### config.mk
export PLATFORM = ihp-sg13g2
export DESIGN_NAME = bird_physics_ctrl
export DESIGN_NICKNAME = d
export VERILOG_FILES = /design/src/rtl/bird_physics_ctrl.sv
export SDC_FILE = /design/constraint.sdc
export NUM_CORES = 1
export LEC_CHECK = 0
export ABC_AREA = 1
export BUFFER_PORTS_ARGS = -buffer_cell sg13g2_buf_2
export CORE_MARGIN = 20
export CORE_UTILIZATION = 50
export DETAILED_ROUTE_END_ITERATION = 8
export PLACE_DENSITY = 0.74
export RECOVER_POWER = 50
export SKIP_CTS_REPAIR_TIMING = 1
export SLEW_MARGIN = 20
export SYNTH_ARGS = -nofsm -noshare
export SYNTH_HDL_FRONTEND = slang
export SYNTH_SLANG_ARGS = --single-unit
### constraint.sdc
create_clock -name clk_25 -period 3.4 [get_ports clk_25]
set_clock_uncertainty 0.2 [all_clocks]
set_input_delay 0.51 -clock clk_25 [delete_from_list [all_inputs] [get_ports clk_25]]
set_output_delay 0.51 -clock clk_25 [all_outputs]
set_load 0.01 [all_outputs]
### src/rtl/bird_physics_ctrl.sv
// bird_physics_ctrl
//  Per-frame game sequencer for the sprite box. Holds the box top row and vertical
//  velocity, runs the IDLE/PLAY/DEAD game state, and applies gravity/flap physics once
//  per frame on the start-of-frame pixel (h_count==1, v_count==1).
//  Build macro JUMP_DEBOUNCE_EN: when defined, the synchronized jump button is debounced
//  (must hold a new level for DEBOUNCE_CYC cycles) before edge detection.
`timescale 1ns/1ps
module bird_physics_ctrl #(
  parameter logic        [9:0]  DEFAULT_Y    = 10'd200,
  parameter logic        [9:0]  BOX_H        = 10'd72,
  parameter logic        [9:0]  PORCH_TOP    = 10'd36,
  parameter logic        [9:0]  PORCH_BOT    = 10'd500,
  parameter logic signed [7:0]  GRAVITY      = 8'sd1,
  parameter logic signed [7:0]  JUMP_V       = 8'sd10,
  parameter logic signed [7:0]  VMAX         = 8'sd15,
  parameter logic        [7:0]  DEAD_FRAMES  = 8'd60,
  parameter logic        [19:0] DEBOUNCE_CYC = 20'd250000
) (
  input  logic        clk_25,
  input  logic        rst,
  input  logic [9:0]  h_count,
  input  logic [9:0]  v_count,
  input  logic        jump,
  input  logic        hit,
  output logic [9:0]  box_y,
  output logic [7:0]  velocity,
  output logic [1:0]  state,
  output logic        frame_tick,
  output logic [15:0] frames_alive
);

  typedef enum logic [1:0] {
    IDLE = 2'b00,
    PLAY = 2'b01,
    DEAD = 2'b10
  } game_state_t;

  game_state_t state_q;

  logic jump_meta;
  logic jump_sync;
  logic jump_level;
  logic jump_prev;
  logic jump_evt;
  logic pending;
  logic [7:0] dead_cnt;

  logic signed [8:0]  vel_grav;
  logic signed [8:0]  vel_fall;
  logic signed [8:0]  vel_next;
  logic signed [10:0] y_next;
  logic signed [11:0] y_bottom;
  logic               hit_ceiling;
  logic               hit_floor;

  assign state = state_q;

  // Two-flop synchronizer bringing the raw pushbutton into the clk_25 domain.
  always_ff @(posedge clk_25) begin
    // NOTE: sequential state always uses non-blocking assignments so every flop samples pre-edge values.
    if (rst) begin
      jump_meta <= 1'b0;
      jump_sync <= 1'b0;
    end else begin
      jump_meta <= jump;
      jump_sync <= jump_meta;
    end
  end

`ifdef JUMP_DEBOUNCE_EN
  logic [19:0] deb_cnt;

  // Debounced level follows the synchronized button only after DEBOUNCE_CYC stable cycles.
  always_ff @(posedge clk_25) begin
    if (rst) begin
      deb_cnt    <= 20'd0;
      jump_level <= 1'b0;
    end else if (jump_sync == jump_level) begin
      deb_cnt <= 20'd0;
    end else if (deb_cnt == DEBOUNCE_CYC - 20'd1) begin
      jump_level <= jump_sync;
      deb_cnt    <= 20'd0;
    end else begin
      deb_cnt <= deb_cnt + 20'd1;
    end
  end
`else
  assign jump_level = jump_sync;
`endif

  // Rising-edge detector: jump_evt is a single-cycle press event.
  always_ff @(posedge clk_25) begin
    if (rst) jump_prev <= 1'b0;
    else     jump_prev <= jump_level;
  end

  assign jump_evt = jump_level & ~jump_prev;

  // Registered start-of-frame strobe; physics updates on the edge where it is high.
  always_ff @(posedge clk_25) begin
    if (rst) frame_tick <= 1'b0;
    else     frame_tick <= (h_count == 10'd1) && (v_count == 10'd1);
  end

  // Next-frame velocity and position, widened so clamping and the floor test cannot wrap.
  always_comb begin
    // NOTE: every always_comb output is fully assigned on all paths, so no latch can be inferred.
    vel_grav = $signed({velocity[7], velocity}) + $signed({GRAVITY[7], GRAVITY});
    if (vel_grav > $signed({VMAX[7], VMAX})) vel_fall = $signed({VMAX[7], VMAX});
    else                                     vel_fall = vel_grav;
    // A flap pending (or arriving on the tick itself) overrides gravity for this frame.
    if (pending || jump_evt) vel_next = -$signed({JUMP_V[7], JUMP_V});
    else                     vel_next = vel_fall;
    y_next      = $signed({1'b0, box_y}) + $signed({{2{vel_next[8]}}, vel_next});
    y_bottom    = $signed({y_next[10], y_next}) + $signed({2'b00, BOX_H});
    hit_ceiling = y_next < $signed({1'b0, PORCH_TOP});
    hit_floor   = y_bottom >= $signed({2'b00, PORCH_BOT});
  end

  // Game state machine with all box/velocity/score registers updated in one place.
  always_ff @(posedge clk_25) begin
    if (rst) begin
      state_q      <= IDLE;
      box_y        <= DEFAULT_Y;
      velocity     <= 8'd0;
      frames_alive <= 16'd0;
      pending      <= 1'b0;
      dead_cnt     <= 8'd0;
    end else begin
      case (state_q)
        IDLE: begin
          box_y    <= DEFAULT_Y;
          velocity <= 8'd0;
          pending  <= 1'b0;
          if (jump_evt) begin
            state_q      <= PLAY;
            velocity     <= -JUMP_V;
            frames_alive <= 16'd0;
          end
        end

        PLAY: begin
          if (hit) begin
            // Collision freezes the box; it beats a coincident frame update.
            state_q  <= DEAD;
            dead_cnt <= 8'd0;
            pending  <= 1'b0;
          end else if (frame_tick) begin
            pending <= 1'b0;
            if (hit_ceiling) begin
              box_y    <= PORCH_TOP;
              velocity <= 8'd0;
              if (frames_alive != 16'hFFFF) frames_alive <= frames_alive + 16'd1;
            end else if (hit_floor) begin
              box_y    <= PORCH_BOT - BOX_H;
              velocity <= 8'd0;
              state_q  <= DEAD;
              dead_cnt <= 8'd0;
            end else begin
              box_y    <= y_next[9:0];
              velocity <= vel_next[7:0];
              if (frames_alive != 16'hFFFF) frames_alive <= frames_alive + 16'd1;
            end
          end else if (jump_evt) begin
            pending <= 1'b1;
          end
        end

        DEAD: begin
          pending <= 1'b0;
          if (jump_evt && (dead_cnt == DEAD_FRAMES)) begin
            state_q  <= IDLE;
            box_y    <= DEFAULT_Y;
            velocity <= 8'd0;
          end else if (frame_tick && (dead_cnt != DEAD_FRAMES)) begin
            dead_cnt <= dead_cnt + 8'd1;
          end
        end

        default: begin
          state_q <= IDLE;
          pending <= 1'b0;
        end
      endcase
    end
  end

endmodule
# Word level (Yosys, flattened, before mapping)
# Cells that the tools add are included.
# word_totals
reg_bits	49
latch_bits	0
mem_bits_rw	0
mem_bits_ro	0
elab_cells	87
memories	0
# op_classes
add_sub_neg	5
mul	0
n_div	0
n_lt_le_gt_ge	3
n_eq_ne	17
shift	0
mux	36
n_bitwise	3
reduce_logical	13
# ops
operator	count
16-bit two-way mux	6
8-bit two-way mux	12
10-bit two-way mux	5
16-bit case mux with 2 select lines	1
10-bit case mux with 3 select lines	1
8-bit case mux with 3 select lines	1
10-bit by 1-bit == test with 1-bit output (second input constant)	2
9-bit two-way mux	2
16-bit by 1-bit adder with 16-bit output (second input constant)	1
16-bit inequality test (second input constant)	1
8-bit case mux with 2 select lines	1
11-bit by 8-bit adder with 12-bit output (second input constant)	1
12-bit by 10-bit greater-or-equal comparator with 1-bit output (second input constant)	1
2-bit two-way mux	6
2-bit inequality test (second input constant)	6
3-bit inequality test (second input constant)	4
11-bit by 9-bit adder with 11-bit output	1
11-bit by 7-bit less-than comparator with 1-bit output (second input constant)	1
5-bit AND reduction	2
8-bit by 2-bit adder with 9-bit output (second input constant)	1
9-bit by 5-bit greater-than comparator with 1-bit output (second input constant)	1
8-bit by 1-bit adder with 8-bit output (second input constant)	1
8-bit by 6-bit == test with 1-bit output (second input constant)	1
8-bit by 6-bit inequality test with 1-bit output (second input constant)	1
13 further kinds	17

# Depth between registers and ports, before layout
# Gate-level depths: netlist of run 1.
# depth
depth_word	12
mapped_depth	32
depth_no_buf	30

# Worst setup path before layout of run 1
# OpenSTA, ideal clock, no wires.
# synth_path
kind	register to register
from	reg velocity[0]
to	reg frames_alive[5]
setup_ns	0.120
arrival_ns	2.152
t_required_ns	3.080
path_slack_ns	0.928
path_stages_with_launch	30
n_path_buf	1
synth_period_minus_slack_ns	2.472
cell_sequence	dfrbpq_1 -> nand2_2 -> nor2b_2 -> nand2_2 -> nand3_1 -> nand2_2 -> nand2_2 -> nand3_1 -> o21ai_1 -> nand2_1 -> nand2_2 -> nand2_2 -> nand2_2 -> nand2_2 -> nand2_2 -> nand2_2 -> nand2_2 -> nand2_2 -> nand2_2 -> xor2_1 -> nor2_1 -> nand2_1 -> nand2_2 -> nand2_2 -> nand3_1 -> nand2_2 -> nand2_2 -> buf_8 -> nand2_2 -> nor2b_2
# synth_via
elab_chain_len	10
# synth_rtl
element	line	rtl
from (decl)	26	output logic [7:0] velocity,
from (signal assigned)	137	velocity <= -JUMP_V;
from (signal assigned)	161	velocity <= vel_next[7:0];
8-bit by 2-bit adder with 9-bit output (*)	108	vel_grav = $signed({velocity[7], velocity}) + $signed({GRAVITY[7], GRAVITY});
9-bit by 5-bit greater-than comparator with 1-bit output	109	if (vel_grav > $signed({VMAX[7], VMAX})) vel_fall = $signed({VMAX[7], VMAX});
9-bit two-way mux (*)	109	
9-bit two-way mux (*)	112	if (pending || jump_evt) vel_next = -$signed({JUMP_V[7], JUMP_V});
11-bit by 9-bit adder with 11-bit output (*)	114	y_next = $signed({1'b0, box_y}) + $signed({{2{vel_next[8]}}, vel_next});
parallel branches: the longest is 5 deep, another holds 11-bit by 8-bit adder with 12-bit output	-	
to (signal assigned)	153	if (frames_alive != 16'hFFFF) frames_alive <= frames_alive + 16'd1;
to (signal assigned)	162	if (frames_alive != 16'hFFFF) frames_alive <= frames_alive + 16'd1;
to (decl)	29	output logic [15:0] frames_alive
# Mark *: on every way between the ends. The select of a mux whose other input is x is not followed.
# A chain may end at the register's enable or synchronous reset.

# Worst setup path in the final report of run 1
# layout_path
from	reg jump_sync (netlist: jump_level)
to	reg frames_alive[12]
# layout_via
elab_chain_len	9
# layout_rtl
element	line	rtl
from (decl)	41	logic jump_sync;
from (signal assigned)	66	jump_sync <= jump_meta;
1-bit bitwise AND (*)	97	assign jump_evt = jump_level & ~jump_prev;
parallel branches: the longest is 8 deep, another holds 11-bit by 8-bit adder with 12-bit output	-	
# Marked as above.

==> reports/summary.txt, run 1 <==
outcome - finished clean
H-tree level count - 3
unrepaired setup endpoints after global routing - no
xor and xnor area share after synthesis - 0.04149
first-pass GRT wire length - 18180 microns
ys flop type - dfrbpq_1
Post-Route Setup TNS - 0 ns
latest clock arrival within the worst-skew pair - 0.24 ns
Total Power - 2022 uW
Slowest-stage cell, CP - buf_1
antenna cells - 0
placed insts - 575
clk sinks - 48
final-report hold violation count - 0
crit-path leading delay family - simple AND/OR/NAND/NOR gates
DR vias - 3090
# Taps - 0
final period utilization - 0.8829
worst path required time - 3.32 ns
top area cells in the synthesized netlist - dfrbpq_1, nand2_1, nand3_1
remaining global-route overflow - 0
routed wl Metal3 - 5037 microns
Std-Cell Rows - 28
CP Buf/Inv Count - 3
CTS Buf Count - 9
clock tree from TritonCTS - done
non-filler cells, final - 584
CP Capture Type - register
area added between synthesis and finish - 14.83%
Simple-Gate Fraction of Synth Area - 0.3713
Starting Density - 0.5180
Post-Syn Area - 5948 sq um
TritonRoute pass-1 iters - 4
root buf cell - buf_4
Ys Warns - 1
top-count cell post-synth - nand2_1
final net count - 610
Metal4 WL - 356 microns
Mapped Cells - 468
overall die width - 149.1 microns
placed instance area - 6770 sq um
top-level port count - 61
largest vdd supply drop - 3.724 mV
Critical Path Source Type - register
top sig layer - Metal4
sequential cell area fraction in the yosys report - 0.3954
largest area contributor in the netlist - dfrbpq_1
Worst-path clk slew - 0.04 ns
Metal2 wire length - 5672 microns
Core ar. - 11480 sq um
clock period minus worst slack - 3.002 ns
count of cell types in the netlist - 28
gp weighted congestion - 0.5824
worst slew pin tran - 0.4366 ns
fin area - 6829 sq um
max_cap viols - 0
post-DR vias/cell - 5.291
max-slew violation count - 0
max-fanout violation count - 0
synthesized area per cell - 12.71 sq um
area share of the largest cell type after synthesis - 0.3954
gr usage total - 0.07115
Routed WL per cell - 18.95 microns
P per Cell Area - 296.0 nW/um^2
DR iter-0 viols - 198
Compound-Gate Fraction of Synth Area - 0.09610
antenna violations before repair - 0
WL final - 11070 microns
Port Buffers - 59
CP Class - reg -> reg
worst endpoint data arrival time - 2.92 ns
maximum clock rate - 333.1 MHz
largest net degree at the start of global routing - 9
Slew Limit Headroom - 0.8259
commonest cells in the netlist - nand2_1, inv_1, dfrbpq_1, nand3_1, nor2_1
share of cells above drive strength 1 - 0.1301
post-route ant nets - 0
post-synthesis mux area share - 0
Clock Tree Buf Depth - 2
Leakage - 0.3085 uW
largest stage delay on the critical path - 0.25 ns
Max FO, Critical Path - 8
most used cell, CP - nand2_2
DP HPWL - 8969 microns
Seq cells post-synth - 48
# setup viols final - 0
DRC Markers - 0
die area - 22220 sq um
min-delay worst type - reg -> reg
main combinational cell family by area after synthesis - simple AND/OR/NAND/NOR gates
height of the die - 149.1 microns
vias in the first global route - 3074
==> final cells by class <==
cell class	instances	area (sq um)
fillers	686	4652
clock buffers	9	130.6
repair buffers	80	620.5
tie cells	49	355.6
flip-flops and latches	48	2351
inverters	63	348.4
multi-input cells	335	3023
==> worst register-to-register path: cells and delay by family (launching register included) <==
kind	cells	stage delay (ns)
flops	1	0.17
xor+xnor	1	0.15
buf+inv	3	0.49
simple gates	24	1.88
==> final timing paths <==
kind,slack [ns],start,to,depth (start not counted)
worst min register to register,0.07,jump_meta,jump_level,1
worst max-delay path,0.40,jump_level,frames_alive[12],28
worst max register to register,0.40,jump_level,frames_alive[12],28
worst min-delay path,0.07,jump_meta,jump_level,1
==> layout by cell type, fill, tap and decap left out, types with 3 or more instances in the layout <==
cell / count
a21oi_1: 44
buf_1: 58
buf_2: 22
buf_4: 9
dfrbpq_1: 48
inv_1: 60
inv_2: 3
nand2_1: 83
nand2_2: 28
nand2b_1: 5
nand3_1: 45
nand4_1: 3
nor2_1: 45
nor2_2: 3
nor2b_1: 11
nor2b_2: 11
nor3_1: 12
nor4_1: 5
o21ai_1: 19
tiehi: 48
xnor2_1: 7
xor2_1: 10
==> kinds of logic after synthesis <==
| group | after synthesis |
|---|---|
| and+or+nand+nor | 255 |
| DFF | 48 |
| buffers and inverters | 83 |
| xor gates and xnor gates | 17 |
| other | 2 |
| AOI/OAI and AO/OA | 63 |
==> state kept, by name, indices dropped and copies added (netlist names), 2 cells and up <==
signal	count
state	2
box_y	9
velocity	8
dead_cnt	8
frames_alive	16
==> metal layers <==
layer,track usage,vias to the layer above
Metal5,0,-
Metal4,0,0
Metal3,0.1176,78
Metal2,0.1735,1306
Metal1,-,1706
==> metrics by stage <==
stage          utilization  worst slack [ns]  hold slack, ns
2_1_floorplan            -            0.9283         0.04636
5_1_grt             0.5948            0.1008         0.08557
6_report            0.5948            0.3981         0.06574
4_1_cts             0.6010            0.4138         0.07272
3_3_place_gp        0.5896            0.5071         0.05098
3_5_place_dp        0.5896            0.4274         0.05380
==> report_power, final <==
group,internal (uW),total [uW],switching (uW)
Clock,97.4,218,121
Sequential,897,962,65.1
Combinational,313,841,528
Total,1310,2020,714
(Power assumes the default switching activity.)
==> run 2, diff against run 1 <==
--- a/config.mk
+++ b/config.mk
@@ -10,5 +10,5 @@
 export CORE_MARGIN = 20
-export CORE_UTILIZATION = 50
+export CORE_UTILIZATION = 39
 export DETAILED_ROUTE_END_ITERATION = 8
-export PLACE_DENSITY = 0.74
+export PLACE_DENSITY = 0.6
 export RECOVER_POWER = 50
==> constraint.sdc (replaced) <==
create_clock -name clk_25 -period 3.4 [get_ports clk_25]
set_clock_uncertainty 0.2 [all_clocks]
set_input_delay 0.17 -clock clk_25 [delete_from_list [all_inputs] [get_ports clk_25]]
set_output_delay 0.17 -clock clk_25 [all_outputs]
set_load 0.01 [all_outputs]
==> run 2 against run 1 <==
Against the previous run: wire length is 0.12% lower; non-clock buffer count is 5 higher; flip-flop and latch count stayed put; power hardly changed; sequential share of layout area is 0.37 points lower; combinational power is 0.7% lower; largest cell class unchanged.
==> reports/summary.txt, run 2 (synthesis results as in run 1) <==
outcome - finished clean
Routed WL per cell - 18.77 microns (-0.97%)
utilization after layout - 0.4795 (-0.1154)
share of cells above drive strength 1 - 0.1307 (+0.0005931)
unrepaired setup endpoints after global routing - no
antenna cells - 0 (unchanged)
Slowest-stage cell, CP - dfrbpq_1
DP HPWL - 8969 microns (about the same)
Critical Path Source Type - register
Core ar. - 14400 sq um (+25%)
root buf cell - buf_4
worst slew pin tran - 0.4841 ns (+0.04758 ns)
maximum clock rate - 341.0 MHz (+2.4%)
max-slew violation count - 0 (unchanged)
max reg flops - 16 (unchanged)
worst endpoint data arrival time - 2.85 ns (-0.07 ns)
crit-path leading delay family - simple AND/OR/NAND/NOR gates
commonest non-fill, non-tap cell in the layout - nand2_1
antenna violations before repair - 0 (unchanged)
Slew Limit Headroom - 0.8069 (-0.01897)
Max FO, Critical Path - 8 (unchanged)
Post-Route Setup TNS - 0 ns (unchanged)
Largest regs - frames_alive: 16 flops, box_y: 9 flops
min-delay worst type - in -> reg
TritonRoute pass-1 iters - 4 (unchanged)
DR vias - 3047 (-1.4%)
# Taps - 0 (unchanged)
# setup viols final - 0 (unchanged)
top-level port count - 61 (unchanged)
largest net degree at the start of global routing - 9 (unchanged)
Hold Slack - 0.003787 ns (-0.06195 ns)
H-tree level count - 3 (unchanged)
post-DR vias/cell - 5.173 (-2.2%)
post-route ant nets - 0 (unchanged)
Starting Density - 0.4131 (-0.1050)
CTS Buf Count - 9 (unchanged)
CP Capture Type - register
P per Cell Area - 292.9 nW/um^2 (-1.0%)
height of the die - 163.5 microns (+9.7%)
most frequent cells in the layout - nand2_1, inv_1, buf_1, dfrbpq_1, tiehi
largest stage delay on the critical path - 0.26 ns (about the same)
most used cell, CP - nand2_2
max-fanout violation count - 0 (unchanged)
vias in the first global route - 3058 (-0.52%)
worst path required time - 3.32 ns (about the same)
clk sinks - 48 (unchanged)
clock tree from TritonCTS - done
post-place setup slack - 0.3888 ns (-0.03861 ns)
Leakage - 0.4789 uW (+55%)
die area - 26730 sq um (+20%)
gr usage total - 0.05843 (-0.01272)
final period utilization - 0.8624 (-0.02051)
largest vdd supply drop - 5.035 mV (+35%)
WL final - 11050 microns (-0.12%)
CP Class - reg -> reg
remaining global-route overflow - 0 (unchanged)
DRC Markers - 0 (unchanged)
final setup margin - 0.4678 ns (+0.06973 ns)
Metal4 WL - 122 microns (-66%)
DR iter-0 viols - 108 (-45%)
Clock Tree Buf Depth - 2 (unchanged)
Metal2 wire length - 5664 microns (-0.14%)
CP Buf/Inv Count - 1 (-2)
area added between synthesis and finish - 16.08%
Worst-path clk slew - 0.05 ns (about the same)
gp weighted congestion - 0.5935 (+1.9%)
Std-Cell Rows - 31 (+11%)
Largest Register - frames_alive
Port Buffers - 59 (unchanged)
overall die width - 163.5 microns (+9.7%)
final-report hold violation count - 0 (unchanged)
final net count - 615 (+0.82%)
latest clock arrival within the worst-skew pair - 0.24 ns (about the same)
max_cap viols - 0 (unchanged)
first-pass GRT wire length - 18040 microns (-0.75%)
routed wl Metal3 - 5256 microns (+4.3%)
clock period minus worst slack - 2.932 ns (-0.06973 ns)
run 2: changes by cell type in the layout (fill, tap and decap cells not counted), sizes merged:
cell / before / now
buf: 89 / 90
dlygate4sd3: 0 / 4
run 2: worst paths after layout:
check	startpoint	to	slack, ns	depth (start not counted)
max	velocity[0]	frames_alive[9]	0.47	29
min	rst	box_y[1]	0.004	4
max reg2reg	velocity[0]	frames_alive[9]	0.47	29
min reg2reg	jump_meta	jump_level	0.07	1
run 2: report_power, final:
part	internal, uW	total [uW]	switching, uW
sequential	896	960	63.4
clock	97.6	227	129
combinational	314	835	521
run 2: metal layers:
metal   up-vias  track usage  share of wire
Metal3       36      0.09947           0.48
Metal5        -            0        0.00090
Metal2     1294       0.1385           0.51
Metal4        4            0          0.011
Metal1     1713            -              -
run 2: layout make-up:
class / count / area [sq um]
repair buffers: 85 / 694.9
flip-flops and latches: 48 / 2351
multi-input cells: 335 / 3023
inverters: 63 / 348.4
clock buffers: 9 / 130.6
tie cells: 49 / 355.6
fillers: 949 / 7495
run 2: tightest hold or removal path: stages:
cell and delay [ns]:
buf_2 0.07, inv_1 0.08, o21ai_1 0.05, a21oi_1 0.03
run 2: per-stage QoR:
step           area, sq um  cells  power [uW]
4_1_cts               6893    583        2068
2_1_floorplan         6289    515        1608
3_5_place_dp          6762    574        1832
5_1_grt               6904    589        2174
6_report              6904    589        2022
3_3_place_gp          6762    574        1835
==> run 3, diff against run 2 <==
Settings changed: BUFFER_PORTS_ARGS -buffer_cell sg13g2_buf_2 to -buffer_cell sg13g2_buf_4.
==> run 3 against run 2 <==
Against the previous run: count of clock-buffer cells in the layout unchanged; sequential power about the same; sequential share of layout area down 1.4 points; critical path type unchanged; worst setup slack worse by 0.041 ns; power up 2.5%; critical endpoint is now frames_alive[11]; final area up 4.3%; register-to-register slack worse by 0.04 ns; clock power about the same.
==> reports/summary.txt, run 3 (synthesis results as in run 1) <==
outcome - finished clean
most frequent cells in the layout - nand2_1, inv_1, dfrbpq_1, tiehi
Metal4 WL - 190 microns (+56%)
Worst-path clk slew - 0.05 ns (about the same)
clock tree from TritonCTS - done
Leakage - 0.4718 uW (-1.5%)
CP Capture Type - register
final-report hold violation count - 0 (unchanged)
Slowest-stage cell, CP - buf_1
most used cell, CP - nand2_2
antenna cells - 0 (unchanged)
worst path required time - 3.32 ns (about the same)
Hold Slack - 0.06420 ns (+0.06041 ns)
hold path cells - 1 (-3)
utilization after layout - 0.5001 (+0.02066)
TritonRoute pass-1 iters - 4 (unchanged)
crit-path leading delay family - simple AND/OR/NAND/NOR gates
Starting Density - 0.4131 (unchanged)
final period utilization - 0.8745 (+0.01207)
max reg flops - 16 (unchanged)
Critical Path Source Type - register
WL final - 11820 microns (+6.9%)
latest clock arrival within the worst-skew pair - 0.24 ns (about the same)
clk sinks - 48 (unchanged)
Post-Route Setup TNS - 0 ns (unchanged)
Reg2Reg Depth - 29 (unchanged)
Endpoint, Worst Hold - jump_level
H-tree level count - 3 (unchanged)
max_cap viols - 0 (unchanged)
gr usage total - 0.06195 (+0.003516)
worst slew pin tran - 0.4829 ns (-0.001256 ns)
CP Buf/Inv Count - 3 (+2)
clock period minus worst slack - 2.973 ns (+0.04102 ns)
Largest regs - frames_alive: 16 flops, box_y: 9 flops
min-delay worst type - reg -> reg
Total Power - 2072 uW (+2.5%)
maximum clock rate - 336.3 MHz (-1.4%)
Max FO, Critical Path - 8 (unchanged)
first-pass GRT wire length - 18990 microns (+5.3%)
routed wl Metal3 - 5435 microns (+3.4%)
vias in the first global route - 3153 (+3.1%)
gp weighted congestion - 0.5853 (-1.4%)
Largest Register - frames_alive
Worst R2R End - frames_alive[11]
largest stage delay on the critical path - 0.24 ns (-0.02 ns)
Clock Tree Buf Depth - 2 (unchanged)
Hold Startpoint - jump_meta
post-route ant nets - 0 (unchanged)
commonest non-fill, non-tap cell in the layout - nand2_1
root buf cell - buf_4
die area - 26730 sq um (unchanged)
DR iter-0 viols - 124 (+15%)
max-fanout violation count - 0 (unchanged)
antenna violations before repair - 0 (unchanged)
Metal2 wire length - 6192 microns (+9.3%)
largest net degree at the start of global routing - 9 (unchanged)
Port Buffers - 59 (unchanged)
Slew Limit Headroom - 0.8074 (about the same)
FF-to-FF Start - jump_level
share of cells above drive strength 1 - 0.1307 (unchanged)
unrepaired setup endpoints after global routing - no
P per Cell Area - 287.8 nW/um^2 (-1.8%)
worst reg2reg setup slack - 0.43 ns (-0.04 ns)
final net count - 615 (unchanged)
Routed WL per cell - 20.06 microns (+6.9%)
DRC Markers - 0 (unchanged)
CP Class - reg -> reg
# Taps - 0 (unchanged)
top sig layer - Metal4
largest vdd supply drop - 4.516 mV (-10%)
Core ar. - 14400 sq um (unchanged)
top-level port count - 61 (unchanged)
DP HPWL - 9457 microns (+5.4%)
Std-Cell Rows - 31 (unchanged)
DR vias - 3079 (+1.1%)
overall die width - 163.5 microns (unchanged)
# setup viols final - 0 (unchanged)
area added between synthesis and finish - 21.08%
height of the die - 163.5 microns (unchanged)
max-slew violation count - 0 (unchanged)
CTS Buf Count - 9 (unchanged)
worst endpoint data arrival time - 2.89 ns (+0.04 ns)
remaining global-route overflow - 0 (unchanged)
post-DR vias/cell - 5.228 (+1.1%)
run 3: cell types whose count changed in the layout (fill, tap and decap cells not counted), moves of 22 or more:
cell           change
buf_4             +22
dlygate4sd2_1     +23
buf_1             -23
buf_2             -23
run 3: layer usage:
layer / track usage / vias to the layer above
Metal5: 0 / -
Metal4: 0 / 0
Metal3: 0.1030 / 49
Metal2: 0.1500 / 1325
Metal1: - / 1705
run 3: worst reg2reg max path: cells and delay by family, from the launching register on:
family                 cells  stage delay, ns
buffers and inverters      3            0.49
AO/OA/AOI/OAI              1            0.10
AND/OR/NAND/NOR           25            1.88
flip-flops                 1            0.18
run 3: how the worst max path moves through the flow:
| stage | slack (ns) | startpoint | depth (start not counted) | end |
|---|---|---|---|---|
| final | 0.43 | jump_level | 29 | frames_alive[11] |
| after global routing | 0.11 | jump_level | 29 | frames_alive[12] |
| after CTS | 0.45 | jump_level | 29 | frames_alive[11] |
| after detailed placement | 0.46 | jump_level | 28 | frames_alive[11] |
| after global placement | 0.57 | jump_level | 26 | frames_alive[11] |
| after floorplan | 0.93 | velocity[0] | 29 | frames_alive[5] |
run 3: layout make-up:
cell class	count	area [sq um]
tie	49	355.6
clock buffer	9	130.6
multi-input combinational	335	3026
fill	905	7198
timing repair buffer	85	988.8
inverter	63	348.4
sequential	48	2351
run 3: power breakdown:
part	switching [uW]	total, uW	internal [uW]
Sequential	65.4	962	896
Combinational	538	883	345
Clock	130	228	97.6
run 3: stage by stage:
| stage | setup slack, ns | instance area [sq um] | cells |
|---|---|---|---|
| 5_1_grt | 0.1149 | 7201 | 589 |
| 2_1_floorplan | 0.9283 | 6289 | 515 |
| 6_report | 0.4268 | 7201 | 589 |
| 4_1_cts | 0.4474 | 7221 | 584 |
| 3_5_place_dp | 0.4632 | 7091 | 575 |
| 3_3_place_gp | 0.5671 | 7091 | 575 |
